### src/rtl/flush_pkg.sv
// Shared types and widths for the IF/ID flush sequencer and its event counter.
package flush_pkg;

  typedef enum logic [1:0] {
    IDLE    = 2'b00,
    PENDING = 2'b01,
    FLUSH   = 2'b10
  } flush_state_t;

  localparam int CNT_W   = 4;
  localparam int STATS_W = 16;

endpackage

### src/rtl/sat_counter.sv
// Saturating up-counter used to tally flush events; holds at all-ones.
module sat_counter #(
  parameter int W = 16
) (
  input  logic         clk,
  input  logic         rst,
  input  logic         inc,
  output logic [W-1:0] count
);

  always_ff @(posedge clk or posedge rst) begin
    if (rst) begin
      count <= '0;
    end else if (inc && (count != {W{1'b1}})) begin
      count <= count + W'(1);
    end
  end

endmodule

### src/rtl/flush_sequencer.sv
// Clears IF/ID for FLUSH_CYCLES unstalled cycles per flush request, deferring under stall.
// Optional FLUSH_STATS_EN adds the annul_count event counter port.
module flush_sequencer
  import flush_pkg::*;
#(
  parameter int FLUSH_CYCLES = 1
) (
  input  logic                clk,
  input  logic                system_reset,
  input  logic                flush_req,
  input  logic                stall,
  output logic                if_id_clr,
  output logic                id_nop_sel,
  output logic                flush_busy,
  output flush_state_t        state
`ifdef FLUSH_STATS_EN
  ,
  output logic [STATS_W-1:0]  annul_count
`endif
);

  if ((FLUSH_CYCLES < 1) || (FLUSH_CYCLES > 15)) begin : g_bad_cycles
    $error("flush_sequencer: FLUSH_CYCLES must be in 1..15");
  end

  localparam logic [CNT_W-1:0] FULL      = CNT_W'(FLUSH_CYCLES);
  localparam logic [CNT_W-1:0] FULL_LESS = CNT_W'(FLUSH_CYCLES - 1);

  logic [CNT_W-1:0] cnt;
  logic [CNT_W-1:0] load;
  logic             clr_c;
  logic             nop_c;
  logic             busy_c;

  // A request while busy re-arms the remaining count; the current cycle still counts.
  always_comb begin
    load   = flush_req ? FULL : cnt;
    clr_c  = 1'b0;
    nop_c  = 1'b0;
    busy_c = 1'b0;
    case (state)
      IDLE: begin
        clr_c  = flush_req & ~stall;
        nop_c  = flush_req & ~stall;
        busy_c = flush_req;
      end
      PENDING: begin
        clr_c  = ~stall;
        nop_c  = ~stall;
        busy_c = 1'b1;
      end
      FLUSH: begin
        clr_c  = ~stall;
        nop_c  = 1'b1;
        busy_c = 1'b1;
      end
      default: ;
    endcase
  end

  // Reset drives NOPs into the pipeline while reporting not busy.
  assign if_id_clr  = system_reset | clr_c;
  assign id_nop_sel = system_reset | nop_c;
  assign flush_busy = ~system_reset & busy_c;

  always_ff @(posedge clk or posedge system_reset) begin
    if (system_reset) begin
      state <= IDLE;
      cnt   <= '0;
    end else begin
      case (state)
        IDLE: begin
          if (flush_req) begin
            if (stall) begin
              state <= PENDING;
              cnt   <= FULL;
            end else if (FULL > CNT_W'(1)) begin
              state <= FLUSH;
              cnt   <= FULL_LESS;
            end
          end
        end
        PENDING, FLUSH: begin
          if (stall) begin
            cnt <= load;
          end else if (load <= CNT_W'(1)) begin
            state <= IDLE;
            cnt   <= '0;
          end else begin
            state <= FLUSH;
            cnt   <= load - CNT_W'(1);
          end
        end
        default: begin
          state <= IDLE;
          cnt   <= '0;
        end
      endcase
    end
  end

`ifdef FLUSH_STATS_EN
  sat_counter #(.W(STATS_W)) u_stats (
    .clk   (clk),
    .rst   (system_reset),
    .inc   ((state == IDLE) && flush_req),
    .count (annul_count)
  );
`endif

endmodule

### config.mk
export PLATFORM = asap7
export DESIGN_NAME = flush_sequencer
export DESIGN_NICKNAME = d
export VERILOG_FILES = /design/src/rtl/flush_pkg.sv /design/src/rtl/sat_counter.sv /design/src/rtl/flush_sequencer.sv
export SDC_FILE = /design/constraint.sdc
export NUM_CORES = 1
export LEC_CHECK = 0
export ABC_AREA = 0
export BUFFER_PORTS_ARGS = -buffer_cell BUFx4_ASAP7_75t_R
export CORE_MARGIN = 1
export CORE_UTILIZATION = 30
export CORNER = TC
export CTS_CLUSTER_DIAMETER = 40
export CTS_CLUSTER_SIZE = 12
export DETAILED_ROUTE_END_ITERATION = 6
export HOLD_SLACK_MARGIN = 5.0
export PLACE_DENSITY_LB_ADDON = 0.05
export SLEW_MARGIN = 20
export SYNTH_ARGS = -nofsm -noshare
export SYNTH_HDL_FRONTEND = slang
export SYNTH_SLANG_ARGS = --single-unit
### constraint.sdc
# times in ps, capacitances in fF
create_clock -name clk -period 440 [get_ports clk]
set_clock_uncertainty 20 [all_clocks]
set_input_delay 44 -clock clk [delete_from_list [all_inputs] [get_ports clk]]
set_output_delay 44 -clock clk [all_outputs]
set_load 1 [all_outputs]
### asap7_excerpts/config.mk
# Excerpt of asap7/config.mk
# The design's config.mk overrides what is set with ?=.
export DONT_USE_CELLS          = *x1p*_ASAP7* *xp*_ASAP7*
export DONT_USE_CELLS          += SDF* ICG*
export PLACE_DENSITY ?= 0.60
export MIN_ROUTING_LAYER       ?= M2
export MIN_CLK_ROUTING_LAYER   ?= M4
export MAX_ROUTING_LAYER       ?= M7
### asap7_excerpts/tech.lef
# Excerpt of asap7/lef/asap7_tech_1x_201209.lef
LAYER M2
  TYPE ROUTING ;
  DIRECTION HORIZONTAL ;
  WIDTH 0.018 ;
  PITCH 0.045 0.036 ;
END M2
LAYER M3
  TYPE ROUTING ;
  DIRECTION VERTICAL ;
  PITCH 0.036 ;
  WIDTH 0.018 ;
END M3
LAYER M4
  TYPE ROUTING ;
  DIRECTION HORIZONTAL ;
  PITCH 0.048 ;
  WIDTH 0.024 ;
END M4
LAYER M5
  TYPE ROUTING ;
  DIRECTION VERTICAL ;
  PITCH 0.048 ;
  WIDTH 0.024 ;
END M5
LAYER M6
  TYPE ROUTING ;
  DIRECTION HORIZONTAL ;
  PITCH 0.064 ;
  WIDTH 0.032 ;
END M6
LAYER M7
  TYPE ROUTING ;
  DIRECTION VERTICAL ;
  PITCH 0.064 ;
  WIDTH 0.032 ;
  TYPE ROUTING ;
  DIRECTION VERTICAL ;
END M7
# Excerpt of asap7/lef/asap7sc7p5t_28_R_1x_220121a.lef
SITE asap7sc7p5t
  CLASS CORE ;
  SIZE 0.054 BY 0.270 ;
END asap7sc7p5t
### asap7_excerpts/setRC.tcl
# Excerpt of asap7/setRC.tcl
# kohm/um and fF/um, for estimates until the routed wires are extracted.
set_layer_rc -layer M2 -resistance 4.62311E-02 -capacitance 1.84542E-01
set_layer_rc -layer M3 -resistance 3.63251E-02 -capacitance 1.53955E-01
set_layer_rc -layer M4 -resistance 2.03083E-02 -capacitance 1.89434E-01
set_layer_rc -layer M5 -resistance 1.93005E-02 -capacitance 1.71593E-01
set_layer_rc -layer M6 -resistance 1.18619E-02 -capacitance 1.76146E-01
set_layer_rc -layer M7 -resistance 1.25311E-02 -capacitance 1.47030E-01
set_wire_rc -signal -resistance 3.23151E-02 -capacitance 1.73323E-01
set_wire_rc -clock -resistance 5.13971E-02 -capacitance 1.44549E-01
### asap7_excerpts/cells.lib
/* Excerpt of the cell library that the flow read, with its values unchanged. Cells: for some kinds
   of gate, the type with the most instances after synthesis of the first run. It also covers part
   of the worst setup path after layout of the first run. Delay tables are given for some arcs of
   that path, cut to the rows and columns near its slews and loads. Of an arc's conditions, only
   those that set its delay on the path are kept. All files have the units and conditions of the
   first. Everything else is left out. */
/* asap7/lib/NLDM/asap7sc7p5t_AO_RVT_TT_nldm_211120.lib.gz */
library (asap7sc7p5t_AO_RVT_TT_nldm_211120) {
  delay_model : table_lookup;
  capacitive_load_unit (1,ff);
  leakage_power_unit : "1pW";
  time_unit : "1ps";
  voltage_unit : "1V";
  nom_temperature : 25;
  nom_voltage : 0.7;
  operating_conditions (PVT_0P7V_25C) {
    process : 1;
    temperature : 25;
    voltage : 0.7;
  }
  lu_table_template (delay_template_7x7_x1) {
    variable_1 : input_net_transition;
    variable_2 : total_output_net_capacitance;
  }
  cell (AO21x1_ASAP7_75t_R) {
    area : 0.08748;
    leakage_power () {
      value : 121.333;
    }
    pin (Y) {
      direction : output;
      function : "(A1 * A2) + (B)";
      max_capacitance : 46.08;
      timing () {
        related_pin : "B";
        timing_sense : positive_unate;
        timing_type : combinational;
        when : "(!A1 * A2)";
        cell_fall (delay_template_7x7_x1) {
          index_1 ("10, 20");
          index_2 ("0.72, 1.44");
          values ( \
            "22.0584, 25.1099", \
            "24.6174, 27.6486" \
          );
        }
      }
    }
    pin (A1) {
      direction : input;
      capacitance : 0.556025;
      rise_capacitance : 0.556025;
      fall_capacitance : 0.547479;
    }
    pin (A2) {
      direction : input;
      capacitance : 0.57002;
      rise_capacitance : 0.57002;
      fall_capacitance : 0.56961;
    }
    pin (B) {
      direction : input;
      capacitance : 0.570737;
      rise_capacitance : 0.56451;
      fall_capacitance : 0.570737;
    }
  }
  cell (AO21x2_ASAP7_75t_R) {
    area : 0.10206;
    pin (Y) {
      direction : output;
      function : "(A1 * A2) + (B)";
      max_capacitance : 92.16;
      timing () {
        related_pin : "A2";
        timing_sense : positive_unate;
        timing_type : combinational;
        cell_fall (delay_template_7x7_x1) {
          index_1 ("10, 20, 40");
          index_2 ("1.44, 2.88");
          values ( \
            "24.9563, 28.4278", \
            "28.0026, 31.4617", \
            "33.9511, 37.398" \
          );
        }
      }
    }
    pin (A1) {
      direction : input;
      capacitance : 0.556339;
      rise_capacitance : 0.556339;
      fall_capacitance : 0.548766;
    }
    pin (A2) {
      direction : input;
      capacitance : 0.5718;
      rise_capacitance : 0.5718;
      fall_capacitance : 0.571398;
    }
    pin (B) {
      direction : input;
      capacitance : 0.572446;
      rise_capacitance : 0.565206;
      fall_capacitance : 0.572446;
    }
  }
}
/* asap7/lib/NLDM/asap7sc7p5t_INVBUF_RVT_TT_nldm_220122.lib.gz */
library (asap7sc7p5t_INVBUF_RVT_TT_nldm_211120) {
  lu_table_template (delay_template_7x7_x1) {
    variable_1 : input_net_transition;
    variable_2 : total_output_net_capacitance;
  }
  cell (BUFx4_ASAP7_75t_R) {
    area : 0.10206;
    pin (Y) {
      direction : output;
      function : "A";
      max_capacitance : 184.32;
      timing () {
        related_pin : "A";
        timing_sense : positive_unate;
        timing_type : combinational;
        cell_fall (delay_template_7x7_x1) {
          index_1 ("10, 20");
          index_2 ("2.88, 5.76");
          values ( \
            "27.8941, 31.5193", \
            "31.4725, 35.1102" \
          );
        }
      }
    }
    pin (A) {
      direction : input;
      capacitance : 0.538751;
      rise_capacitance : 0.538751;
      fall_capacitance : 0.538594;
    }
  }
  cell (INVx1_ASAP7_75t_R) {
    area : 0.04374;
    leakage_power () {
      value : 51.1588;
    }
    pin (Y) {
      direction : output;
      function : "!A";
      max_capacitance : 46.08;
    }
    pin (A) {
      direction : input;
      capacitance : 0.619928;
      rise_capacitance : 0.619928;
      fall_capacitance : 0.619647;
    }
  }
}
/* asap7/lib/NLDM/asap7sc7p5t_OA_RVT_TT_nldm_211120.lib.gz */
library (asap7sc7p5t_OA_RVT_TT_nldm_211120) {
  lu_table_template (delay_template_7x7_x1) {
    variable_1 : input_net_transition;
    variable_2 : total_output_net_capacitance;
  }
  cell (OA21x2_ASAP7_75t_R) {
    area : 0.10206;
    leakage_power () {
      value : 177.822;
    }
    pin (Y) {
      direction : output;
      function : "(A1 * B) + (A2 * B)";
      max_capacitance : 92.16;
      timing () {
        related_pin : "B";
        timing_sense : positive_unate;
        timing_type : combinational;
        when : "(A1 * !A2)";
        cell_fall (delay_template_7x7_x1) {
          index_1 ("5, 10, 20, 40");
          index_2 ("1.44, 2.88");
          values ( \
            "16.9089, 19.8966", \
            "18.7101, 21.695", \
            "22.3075, 25.2924", \
            "28.3945, 31.4929" \
          );
        }
      }
    }
    pin (A1) {
      direction : input;
      capacitance : 0.554684;
      rise_capacitance : 0.547145;
      fall_capacitance : 0.554684;
    }
    pin (A2) {
      direction : input;
      capacitance : 0.584891;
      rise_capacitance : 0.583924;
      fall_capacitance : 0.584891;
    }
    pin (B) {
      direction : input;
      capacitance : 0.572654;
      rise_capacitance : 0.572654;
      fall_capacitance : 0.565111;
    }
  }
}
/* asap7/lib/NLDM/asap7sc7p5t_SEQ_RVT_TT_nldm_220123.lib */
library (asap7sc7p5t_SEQ_RVT_TT_nldm_220123) {
  lu_table_template (delay_template_7x7) {
    variable_1 : input_net_transition;
    variable_2 : total_output_net_capacitance;
  }
  cell (DFFASRHQNx1_ASAP7_75t_R) {
    area : 0.37908;
    leakage_power () {
      value : 288.555;
    }
    pin (QN) {
      direction : output;
      function : "IQN";
      max_capacitance : 46.08;
      timing () {
        related_pin : "CLK";
        timing_sense : non_unate;
        timing_type : rising_edge;
        cell_fall (delay_template_7x7) {
          index_1 ("10, 20");
          index_2 ("2.88, 5.76");
          values ( \
            "68.9454, 82.3745", \
            "72.3062, 85.7377" \
          );
        }
      }
    }
    pin (CLK) {
      direction : input;
      capacitance : 0.462899;
      rise_capacitance : 0.462899;
      fall_capacitance : 0.461096;
    }
    pin (D) {
      direction : input;
      capacitance : 0.561679;
      rise_capacitance : 0.561679;
      fall_capacitance : 0.558755;
    }
    pin (RESETN) {
      direction : input;
      capacitance : 0.73979;
      rise_capacitance : 0.73979;
      fall_capacitance : 0.737324;
    }
    pin (SETN) {
      direction : input;
      capacitance : 1.07945;
      rise_capacitance : 1.07724;
      fall_capacitance : 1.07945;
    }
    ff (IQN,IQNN) {
      clear : "!SETN";
      clocked_on : "CLK";
      next_state : "!D";
      preset : "!RESETN";
    }
  }
}
/* asap7/lib/NLDM/asap7sc7p5t_SIMPLE_RVT_TT_nldm_211120.lib.gz */
library (asap7sc7p5t_SIMPLE_RVT_TT_nldm_211120) {
  lu_table_template (delay_template_7x7_x1) {
    variable_1 : input_net_transition;
    variable_2 : total_output_net_capacitance;
  }
  cell (OR2x2_ASAP7_75t_R) {
    area : 0.08748;
    pin (Y) {
      direction : output;
      function : "(A) + (B)";
      max_capacitance : 92.16;
      timing () {
        related_pin : "B";
        timing_sense : positive_unate;
        timing_type : combinational;
        cell_fall (delay_template_7x7_x1) {
          index_1 ("20, 40, 80, 160");
          index_2 ("1.44, 2.88");
          values ( \
            "27.3217, 30.7461", \
            "33.2661, 36.7419", \
            "41.655, 45.286", \
            "53.1033, 57.0376" \
          );
        }
      }
    }
    pin (A) {
      direction : input;
      capacitance : 0.506717;
      rise_capacitance : 0.495458;
      fall_capacitance : 0.506717;
    }
    pin (B) {
      direction : input;
      capacitance : 0.520764;
      rise_capacitance : 0.520764;
      fall_capacitance : 0.519559;
    }
  }
}
* The excerpt's cells in the synthesized netlist of the first run
** Cells by type
- INVx1 :: count 8, area of all instances 0.350 um2
- AO21x1 :: count 7, area of all instances 0.612 um2
- DFFASRHQNx1 :: count 6, area of all instances 2.274 um2
- OA21x2 :: count 4, area of all instances 0.408 um2
- AO21x2 :: count 1, area of all instances 0.102 um2
- OR2x2 :: count 1, area of all instances 0.087 um2
- types not in the excerpt (17) :: count 23, area of all instances 2.493 um2
- all cells :: count 50, area of all instances 6.328 um2

* Worst setup path after layout of the first run, arc by arc
With extracted wires. A load is pins plus wire; the timer also models wire resistance, so a delay can differ from the table's value at that load.
** Start of the path
- Path type :: register -> output
- Clock arrival at the launching flip-flop :: 35.8 ps
** Arcs
- DFFASRHQNx1 :: arc CLK->QN, edge in and out rise->fall, input wire delay 0.0 ps, slew at the input 13.0 ps, load capacitance 5.74 fF, arc delay 83.0 ps, arrival at the output 118.7 ps
- OR2x2 :: arc B->Y, edge in and out fall->fall, input wire delay 0.6 ps, slew at the input 57.8 ps, load capacitance 0.68 fF, arc delay 35.1 ps, arrival at the output 154.5 ps
- OA21x2 :: arc B->Y, edge in and out fall->fall, input wire delay 0.1 ps, slew at the input 10.2 ps, load capacitance 1.33 fF, arc delay 18.5 ps, arrival at the output 173.1 ps
- AO21x2 :: arc A2->Y, edge in and out fall->fall, input wire delay 0.1 ps, slew at the input 11.1 ps, load capacitance 1.21 fF, arc delay 24.7 ps, arrival at the output 197.9 ps
- AO21x1 :: arc B->Y, edge in and out fall->fall, input wire delay 0.1 ps, slew at the input 10.5 ps, load capacitance 0.61 fF, arc delay 21.7 ps, arrival at the output 219.7 ps
- BUFx4 :: arc A->Y, edge in and out fall->fall, input wire delay 0.0 ps, slew at the input 10.4 ps, load capacitance 1.19 fF, arc delay 25.9 ps, arrival at the output 245.6 ps
** End of the path
- Data arrival time :: 245.7 ps
- Data required time :: 376.0 ps
- Slack :: 130.3 ps

==> reports/summary.txt, run 1 <==
antenna cells: 0
FP Rows: 16
M3 WL: 55 µm
CP Class: flop to output port
relative slew slack: 0.781
Worst-Margin Slew: 70.0 ps
Synth Register Bits: 6
post_cts resized: 0
synthesized area: 6.33 µm²
Min-Delay Path Class: input pin to async pin
wirelength, routed: 113 µm
CP Max Fanout: 7
Unique masters post-synth: 23
TritonCTS clock tree: done
vias per inst: 5.20
Syn-to-layout area delta: 29.7%
Finished Layout Cells: 95
Leak: 5.67 nW
gr usage total: 0.0363
GP Congestion: 0.479
Reg-to-Reg Start: state[0]
cell taking the most area after synthesis: DFFASRHQNx1
RSZ-0062 raised after global routing: no
Initial Util: 0.323
# H-tree levels: 1
Synth warnings: 1
CP required: 376 ps
f_max: 3230 MHz
final setup violation count: 0
clk sinks: 6
Hold Violations, Final: 0
DPL Wire Length: 88.8 µm
Clk pin slew, worst setup/hold paths: 13 ps
Routed Antenna Nets: 0
Setup crit end kind: output port
share of post-route cells with drive strength above 1: 0.365
first-pass GRT wire length: 194 µm
CTS buffer count: 3
Die Y: 6.59 µm
CP startpoint: state[1]
final worst path period share: 0.704
cell area after layout: 8.21 µm²
Pre-Repair DR Iteration Count: 2
postcts setup bufs: 0
setup TNS: 0 ps
vias in the first global route: 448
DR WL/cell: 1.19 µm
DRT iter0 DRCs: 19
critical path launch point type: flop
boundary pin count: 9
placed cell area: 7.99 µm²
gate count of the mapped netlist: 50
Die X: 6.59 µm
DRC violations left: 0
dpl ws: 171 ps
wl on M2: 43 µm
Critical Path AT: 246 ps
Synth top area share: 0.359
minimum clock period: 310 ps
Pwr Total: 0.0000382 W
maxcap violations: 0
largest net degree at the start of global routing: 10
maximum vdd ir drop: 1.59 mV
Max Slew Vio Count: 0
clock root buffer: BUFx2
die area: 43.5 µm²
via count: 494
Post-CTS Hold Fix Bufs: 0
Max clock buf depth: 2
total gr overflow: 0
top post-synthesis cells by area: DFFASRHQNx1, AO21x1, OA21x2, AND2x2, INVx1
Mapped Avg Cell Area: 0.127 µm²
worst-skew pair later-pin latency: 36 ps
Seq/Total Area, Yosys: 0.359
final setup margin: 130 ps
Pwr Density: 4650 nW/µm²
placed insts: 92
PortBufs: 8
NumNets Final: 69
Core Box Area: 19.6 µm²
M4 routed WL: 7 µm
status: finished, final reports clean
## final cells by class
class	instances	area (µm²)
well taps	32	0.933
multi-input cells	32	3.35
repair buffers	8	0.816
inverters	8	0.350
clock buffers	3	0.219
flip-flops and latches	6	2.27
fillers	116	11.4
tie cells	6	0.262
## worst max-delay path, cell delays in order, from the launching register on
cell and delay (ps):
DFFASRHQNx1 83, OR2x2 35, OA21x2 19, AO21x2 25
AO21x1 22, BUFx4 26
## kinds of logic after synthesis
family                 after synthesis  synth area share
flip-flops                           6             0.359
other                                1           0.00691
AO/OA/AOI/OAI                       18             0.311
AND/OR/NAND/NOR                     13             0.191
buffers and inverters               11             0.104
XOR/XNOR                             1            0.0276
## Yosys cell counts (all sizes together)
| cell | n |
|---|---|
| TIEHI | 1 |
| OA21 | 4 |
| BUF | 3 |
| OA222 | 1 |
| AO21 | 8 |
| NOR2 | 1 |
| OR4 | 1 |
| XOR2 | 1 |
| AOI22 | 1 |
| AND3 | 1 |
| NAND2 | 3 |
| DFFASRHQN | 6 |
| OR5 | 1 |
| OAI21 | 2 |
| OR2 | 1 |
| OA211 | 1 |
| AOI211 | 1 |
| INV | 8 |
| AND5 | 1 |
| AND2 | 4 |
## flip-flops by register name, summed over array words and instances, names as in the netlist
register,flops
state,2
cnt,4
## routing by layer
metal,part of all wire,global-route usage,vias up
M4,0.062,0.0139,9
M1,-,-,189
M3,0.49,0.0636,28
M5,0.053,0.0243,0
M7,0,0,-
M2,0.38,0.0783,268
M6,0,0,0
## stage by stage
| stage | util | hold WS (ps) |
|---|---|---|
| final | 0.419 | 7.01 |
| after global routing | 0.419 | 6.49 |
| after CTS | 0.419 | 7.14 |
| after detailed placement | 0.408 | 38.3 |
| after global placement | 0.408 | 38.0 |
| after floorplan | - | 16.8 |
## cells in the final DEF (no fill, tap or decap)
master       count
XOR2x1           1
NAND2x1          3
BUFx2            3
INVx1            8
AO21x2           1
AOI211x1         1
OR5x1            1
OA211x2          1
AOI22x1          1
TIEHIx1          6
OR4x1            1
OA222x2          1
BUFx4            8
DFFASRHQNx1      6
OR2x2            1
AND2x2           4
OAI21x1          2
AND3x1           1
OA21x2           4
NOR2x1           1
AO21x1           7
AND5x1           1
## final timing paths
check	depth (start not counted)	slack, ps	endpoint
max reg2reg	4	198	cnt[2]
min	2	7	state[1]
min in group clk	2	31	cnt[0]
max in group asynchronous	2	378	cnt[3]
min reg2reg	1	37	cnt[3]
max	5	130	id_nop_sel
## where the power goes
part / internal, W / switching (W)
logic: 0.00000602 / 0.00000493
clock network: 0.00000691 / 0.00000559
registers: 0.0000120 / 0.00000270
Power figures use the tool's default switching activity.
==> inputs of run 2 (changes only) <==
clock period = 300 ps   (was 440 ps; I/O delays follow)
==> reports/summary.txt, run 2 (synthesis results as in run 1) <==
number of flip-flops in the largest register: 4 (unchanged)
total gr overflow: 0 (unchanged)
Routed Antenna Nets: 0 (unchanged)
via count: 514 (was 494)
share of post-route cells with drive strength above 1: 0.394 (was 0.365)
GR Util M4: 0.00990 (was 0.0139)
# H-tree levels: 1 (unchanged)
gr usage total: 0.0377 (was 0.0363)
Min-Delay Path Class: input pin to async pin (unchanged)
Critical path buffers and inverters: 2 (was 1)
slowest CP cell: DFFASRHQNx1 (unchanged)
post_cts resized: 0 (unchanged)
Internal: 0.0000374 W (was 0.0000249 W)
FF-to-FF End: cnt[2] (unchanged)
Max clock buf depth: 2 (unchanged)
Die X: 6.59 µm (unchanged)
vias per inst: 5.24 (was 5.20)
Initial Util: 0.323 (unchanged)
Crit path largest cell delay: 56 ps (was 83 ps)
Die Y: 6.59 µm (unchanged)
vias in the first global route: 444 (was 448)
R2R depth: 4 (unchanged)
Critical Path AT: 235 ps (was 246 ps)
DRT iter0 DRCs: 0 (was 19)
Util after Layout: 0.435 (was 0.419)
Core Box Area: 19.6 µm² (unchanged)
wirelength, routed: 123 µm (was 113 µm)
M3 usage in global routing: 0.0681 (was 0.0636)
Comb pwr share: 0.307 (was 0.287)
first-pass GRT wire length: 197 µm (was 194 µm)
boundary pin count: 9 (unchanged)
Pwr Density: 6790 nW/µm² (was 4650 nW/µm²)
critical path launch point type: flop (unchanged)
RSZ-0062 raised after global routing: no (unchanged)
clock share of power: 0.329 (was 0.327)
delay-heaviest family, CP: compound AO/OA/AOI/OAI gates (was flip-flops)
GP Congestion: 0.477 (was 0.479)
Pre-Repair DR Iteration Count: 1 (was 2)
Leak: 6.18 nW (was 5.67 nW)
DR WL/cell: 1.26 µm (was 1.19 µm)
CP Max Fanout: 7 (unchanged)
NumNets Final: 72 (was 69)
critical path, cell by cell: BUFx3 -> OR2x2 -> OA21x2 -> AO21x2 -> AO21x1 -> BUFx4 (was OR2x2 -> OA21x2 -> AO21x2 -> AO21x1 -> BUFx4)
relative slew slack: 0.790 (was 0.781)
top flop regs: cnt (4), state (2) (unchanged)
Syn-to-layout area delta: 34.6% (was 29.7%)
setup TNS: 0 ps (unchanged)
Switch Pwr: 0.0000204 W (was 0.0000132 W)
clk sinks: 6 (unchanged)
clock root buffer: BUFx2 (unchanged)
maximum vdd ir drop: 1.69 mV (was 1.59 mV)
GR Layer Usage M2: 0.0830 (was 0.0783)
DRC violations left: 0 (unchanged)
number of cells on the critical path: 6 (was 5)
most frequent cells in the layout: INVx1, BUFx4, AO21x1, DFFASRHQNx1, TIEHIx1 (unchanged)
Worst-Margin Slew: 67.2 ps (was 70.0 ps)
Hold Violations, Final: 0 (unchanged)
Max Slew Vio Count: 0 (unchanged)
minimum clock period: 285 ps
final worst path period share: 0.952
antenna cells: 0 (unchanged)
Seq pwr share: 0.365 (was 0.386)
Worst R2R Setup Slack: 65 ps (was 198 ps)
Clk pin slew, worst setup/hold paths: 14 ps (was 13 ps)
CTS buffer count: 3 (unchanged)
PortBufs: 8 (unchanged)
Switching Fraction: 0.353 (was 0.346)
maxcap violations: 0 (unchanged)
Reg-to-Reg Start: cnt[2] (was state[0])
f_max: 3500 MHz
Setup crit end kind: output port (unchanged)
CP required: 250 ps (was 376 ps)
CP Class: flop to output port (unchanged)
die area: 43.5 µm² (unchanged)
DPL Wire Length: 94.2 µm (was 88.8 µm)
global route hottest layer: M2 (unchanged)
CP startpoint: state[1] (unchanged)
worst-skew pair later-pin latency: 36 ps (about the same)
largest net degree at the start of global routing: 10 (unchanged)
Worst Setup EP: id_nop_sel (unchanged)
status: finished, final reports clean (unchanged)
FP Rows: 16 (unchanged)
Most flops, register: cnt (unchanged)
final setup violation count: 0 (unchanged)
TritonCTS clock tree: done (unchanged)
## run 2: worst min path at each step
stage | to | slack [ps]
5_1_grt | cnt[2] | 11
3_5_place_dp | state[0] | 34
2_1_floorplan | cnt[0] | 3
4_1_cts | state[1] | 11
6_report | cnt[2] | 10
3_3_place_gp | cnt[0] | 34
## run 2: layout make-up
type / instances / area, µm²
tap: 32 / 0.933
tie: 6 / 0.262
sequential: 6 / 2.27
multi-input combinational: 32 / 3.35
timing repair buffer: 11 / 1.12
fill: 112 / 11.1
inverter: 8 / 0.350
clock buffer: 3 / 0.219
## run 2: routing by layer
metal	vias up	routed length, µm
M6	0	0
M5	0	7
M7	-	0
M2	285	48
M3	23	58
M1	197	-
M4	9	9
## run 2: tightest hold or removal path, delay by kind of cell
| kind | cells | cell delay [ps] |
|---|---|---|
| buffers and inverters | 3 | 66 |
## run 2: repair_timing
item                       4_1_cts  5_1_grt
setup endpoints to repair        0        1
hold buffers                     1        0
hold endpoints to repair         6        0
setup buffers                    0        2
## run 2: power by group through the flow
stage	clock, W	sequential [W]	combinational (W)
2_1_floorplan	0	0.0000188	0.0000161
3_3_place_gp	0	0.0000219	0.0000163
3_5_place_dp	0	0.0000219	0.0000163
4_1_cts	0.0000193	0.0000215	0.0000165
5_1_grt	0.0000205	0.0000212	0.0000186
6_report	0.0000190	0.0000211	0.0000177
## run 2: per-stage QoR
stage	worst slack (ps)	cells	total power [W]	hold WS [ps]	area (µm²)
final	14.5	98	0.0000578	9.81	8.51
after global routing	9.06	98	0.0000603	10.6	8.51
after CTS	2.70	96	0.0000573	10.6	8.28
after detailed placement	43.7	92	0.0000381	33.8	7.99
after global placement	44.5	92	0.0000383	34.0	7.99
after floorplan	64.8	55	0.0000349	2.75	6.55
==> inputs of run 3 (changes only) <==
CORE_AREA = 1 1 5.1 5.3   (was not set)
CORE_MARGIN = not set   (was 1)
CORE_UTILIZATION = not set   (was 30)
CTS_CLUSTER_SIZE = not set   (was 12)
DIE_AREA = 0 0 6.1 6.3   (was not set)
HOLD_SLACK_MARGIN = not set   (was 5.0)
==> reports/summary.txt, run 3 (synthesis results as in run 1) <==
status: finished, final reports clean (unchanged)
antenna cells: 0 (unchanged)
Max Slew Vio Count: 0 (unchanged)
Critical Path AT: 238 ps (was 235 ps)
Die X: 6.10 µm (was 6.59 µm)
vias in the first global route: 458 (was 444)
Die Y: 6.30 µm (was 6.59 µm)
Seq pwr share: 0.367 (was 0.365)
first-pass GRT wire length: 198 µm (was 197 µm)
CP Max Fanout: 5 (was 7)
final worst path period share: 0.960 (was 0.952)
gr usage total: 0.0426 (was 0.0377)
Max clock buf depth: 2 (unchanged)
Switch Pwr: 0.0000205 W (was 0.0000204 W)
DRC violations left: 0 (unchanged)
largest net degree at the start of global routing: 10 (unchanged)
post_cts resized: 0 (unchanged)
most frequent cells in the layout: INVx1, BUFx4, AO21x1, DFFASRHQNx1, TIEHIx1 (unchanged)
TritonCTS clock tree: done (unchanged)
maxcap violations: 0 (unchanged)
relative slew slack: 0.797 (was 0.790)
wirelength, routed: 125 µm (was 123 µm)
Internal: 0.0000374 W (about the same)
worst-skew pair later-pin latency: 36 ps (about the same)
Leak: 6.39 nW (was 6.18 nW)
top flop regs: cnt (4), state (2) (unchanged)
Pre-Repair DR Iteration Count: 3 (was 1)
Crit path largest cell delay: 75 ps (was 56 ps)
GP Congestion: 0.484 (was 0.477)
Syn-to-layout area delta: 35.5% (was 34.6%)
filler instances: 94 (was 112)
clock root buffer: BUFx2 (unchanged)
critical path launch point type: flop (unchanged)
FP Rows: 15 (was 16)
final setup violation count: 0 (unchanged)
total gr overflow: 0 (unchanged)
number of flip-flops in the largest register: 4 (unchanged)
clock share of power: 0.330 (was 0.329)
Min-Delay Path Class: input pin to async pin (unchanged)
clk sinks: 6 (unchanged)
Pwr Density: 6760 nW/µm² (was 6790 nW/µm²)
boundary pin count: 9 (unchanged)
minimum clock period: 288 ps (was 285 ps)
Most flops, register: cnt (unchanged)
slowest CP cell: DFFASRHQNx1 (unchanged)
DR WL/cell: 1.28 µm (was 1.26 µm)
share of post-route cells with drive strength above 1: 0.412 (was 0.394)
DRT iter0 DRCs: 5 (was 0)
CP required: 250 ps (about the same)
Core Box Area: 16.4 µm² (was 19.6 µm²)
Setup crit end kind: output port (unchanged)
NumNets Final: 74 (was 72)
Util after Layout: 0.523 (was 0.435)
Hold Violations, Final: 0 (unchanged)
vias per inst: 5.01 (was 5.24)
Comb pwr share: 0.303 (was 0.307)
# H-tree levels: 1 (unchanged)
DPL Wire Length: 91.1 µm (was 94.2 µm)
CTS buffer count: 3 (unchanged)
Routed Antenna Nets: 0 (unchanged)
Worst-Margin Slew: 65.0 ps (was 67.2 ps)
RSZ-0062 raised after global routing: no (unchanged)
Initial Util: 0.386 (was 0.323)
PortBufs: 8 (unchanged)
setup TNS: 0 ps (unchanged)
CP Class: flop to output port (unchanged)
Hold WS: 9.41 ps (was 9.81 ps)
f_max: 3470 MHz (was 3500 MHz)
Switching Fraction: 0.354 (was 0.353)
maximum vdd ir drop: 1.97 mV (was 1.69 mV)
die area: 38.4 µm² (was 43.5 µm²)
via count: 491 (was 514)
Clk pin slew, worst setup/hold paths: 14 ps (about the same)
critical path, cell by cell: OR2x2 -> OA21x2 -> AO21x2 -> AO21x1 -> BUFx4 (was BUFx3 -> OR2x2 -> OA21x2 -> AO21x2 -> AO21x1 -> BUFx4)
## run 3: cell types whose count changed in the layout (fill, tap and decap cells not counted)
cell	delta
BUFx3	+3
BUFx6f	-1
## run 3: power groups by stage
| stage | Sequential (W) | Combinational (W) | Clock (W) |
|---|---|---|---|
| after floorplan | 0.0000188 | 0.0000161 | 0 |
| after global placement | 0.0000219 | 0.0000162 | 0 |
| after detailed placement | 0.0000218 | 0.0000162 | 0 |
| after CTS | 0.0000215 | 0.0000165 | 0.0000196 |
| after global routing | 0.0000214 | 0.0000185 | 0.0000204 |
| final | 0.0000213 | 0.0000175 | 0.0000191 |
## run 3: timing repair
action,4_1_cts,5_1_grt
setup buffers,0,4
endpoints found under the hold margin,6,0
hold buffers,1,0
setup endpoints to repair,0,1
## run 3: cell type report
| type | count | area (µm²) | area share |
|---|---|---|---|
| Clock buffer | 3 | 0.219 | 0.0255 |
| Inverter | 8 | 0.350 | 0.0408 |
| Multi-Input combinational cell | 32 | 3.35 | 0.391 |
| Sequential cell | 6 | 2.27 | 0.265 |
| Tap cell | 30 | 0.875 | 0.102 |
| Tie cell | 6 | 0.262 | 0.0306 |
| Timing Repair Buffer | 13 | 1.24 | 0.145 |
## run 3: critical path: cells and delay by family (launching register included)
family / cells / cell delay [ps]
AOI/OAI and AO/OA: 3 / 66
DFF: 1 / 75
buffers and inverters: 1 / 26
and+or+nand+nor: 1 / 34
## run 3: path summary, 6_finish.rpt
check,startpoint,to,slack [ps],cells past startpoint
setup / recovery,state[1],id_nop_sel,12,5
max in group asynchronous,system_reset,cnt[1],235,3
hold / removal,system_reset,state[1],9,3
hold reg to reg,cnt[3],cnt[3],38,1
min in group clk,stall,cnt[0],16,2
setup reg to reg,state[0],cnt[2],52,5
## run 3: through the flow
step                instances  total power, W  cell area (µm²)  setup slack, ps
finish                     98       0.0000579             8.57             12.1
global route               98       0.0000603             8.57             5.81
CTS                        94       0.0000576             8.22             2.06
detailed placement         90       0.0000380             7.93             43.8
global placement           90       0.0000381             7.93             43.7
floorplan                  55       0.0000349             6.55             64.8
## run 3: layer usage
metal	vias up	wire length [µm]	global-route usage
M5	0	8	0.0337
M3	21	58	0.0749
M2	263	49	0.0857
M7	-	0	0
M1	199	-	-
M6	0	0	0
M4	8	9	0.0172
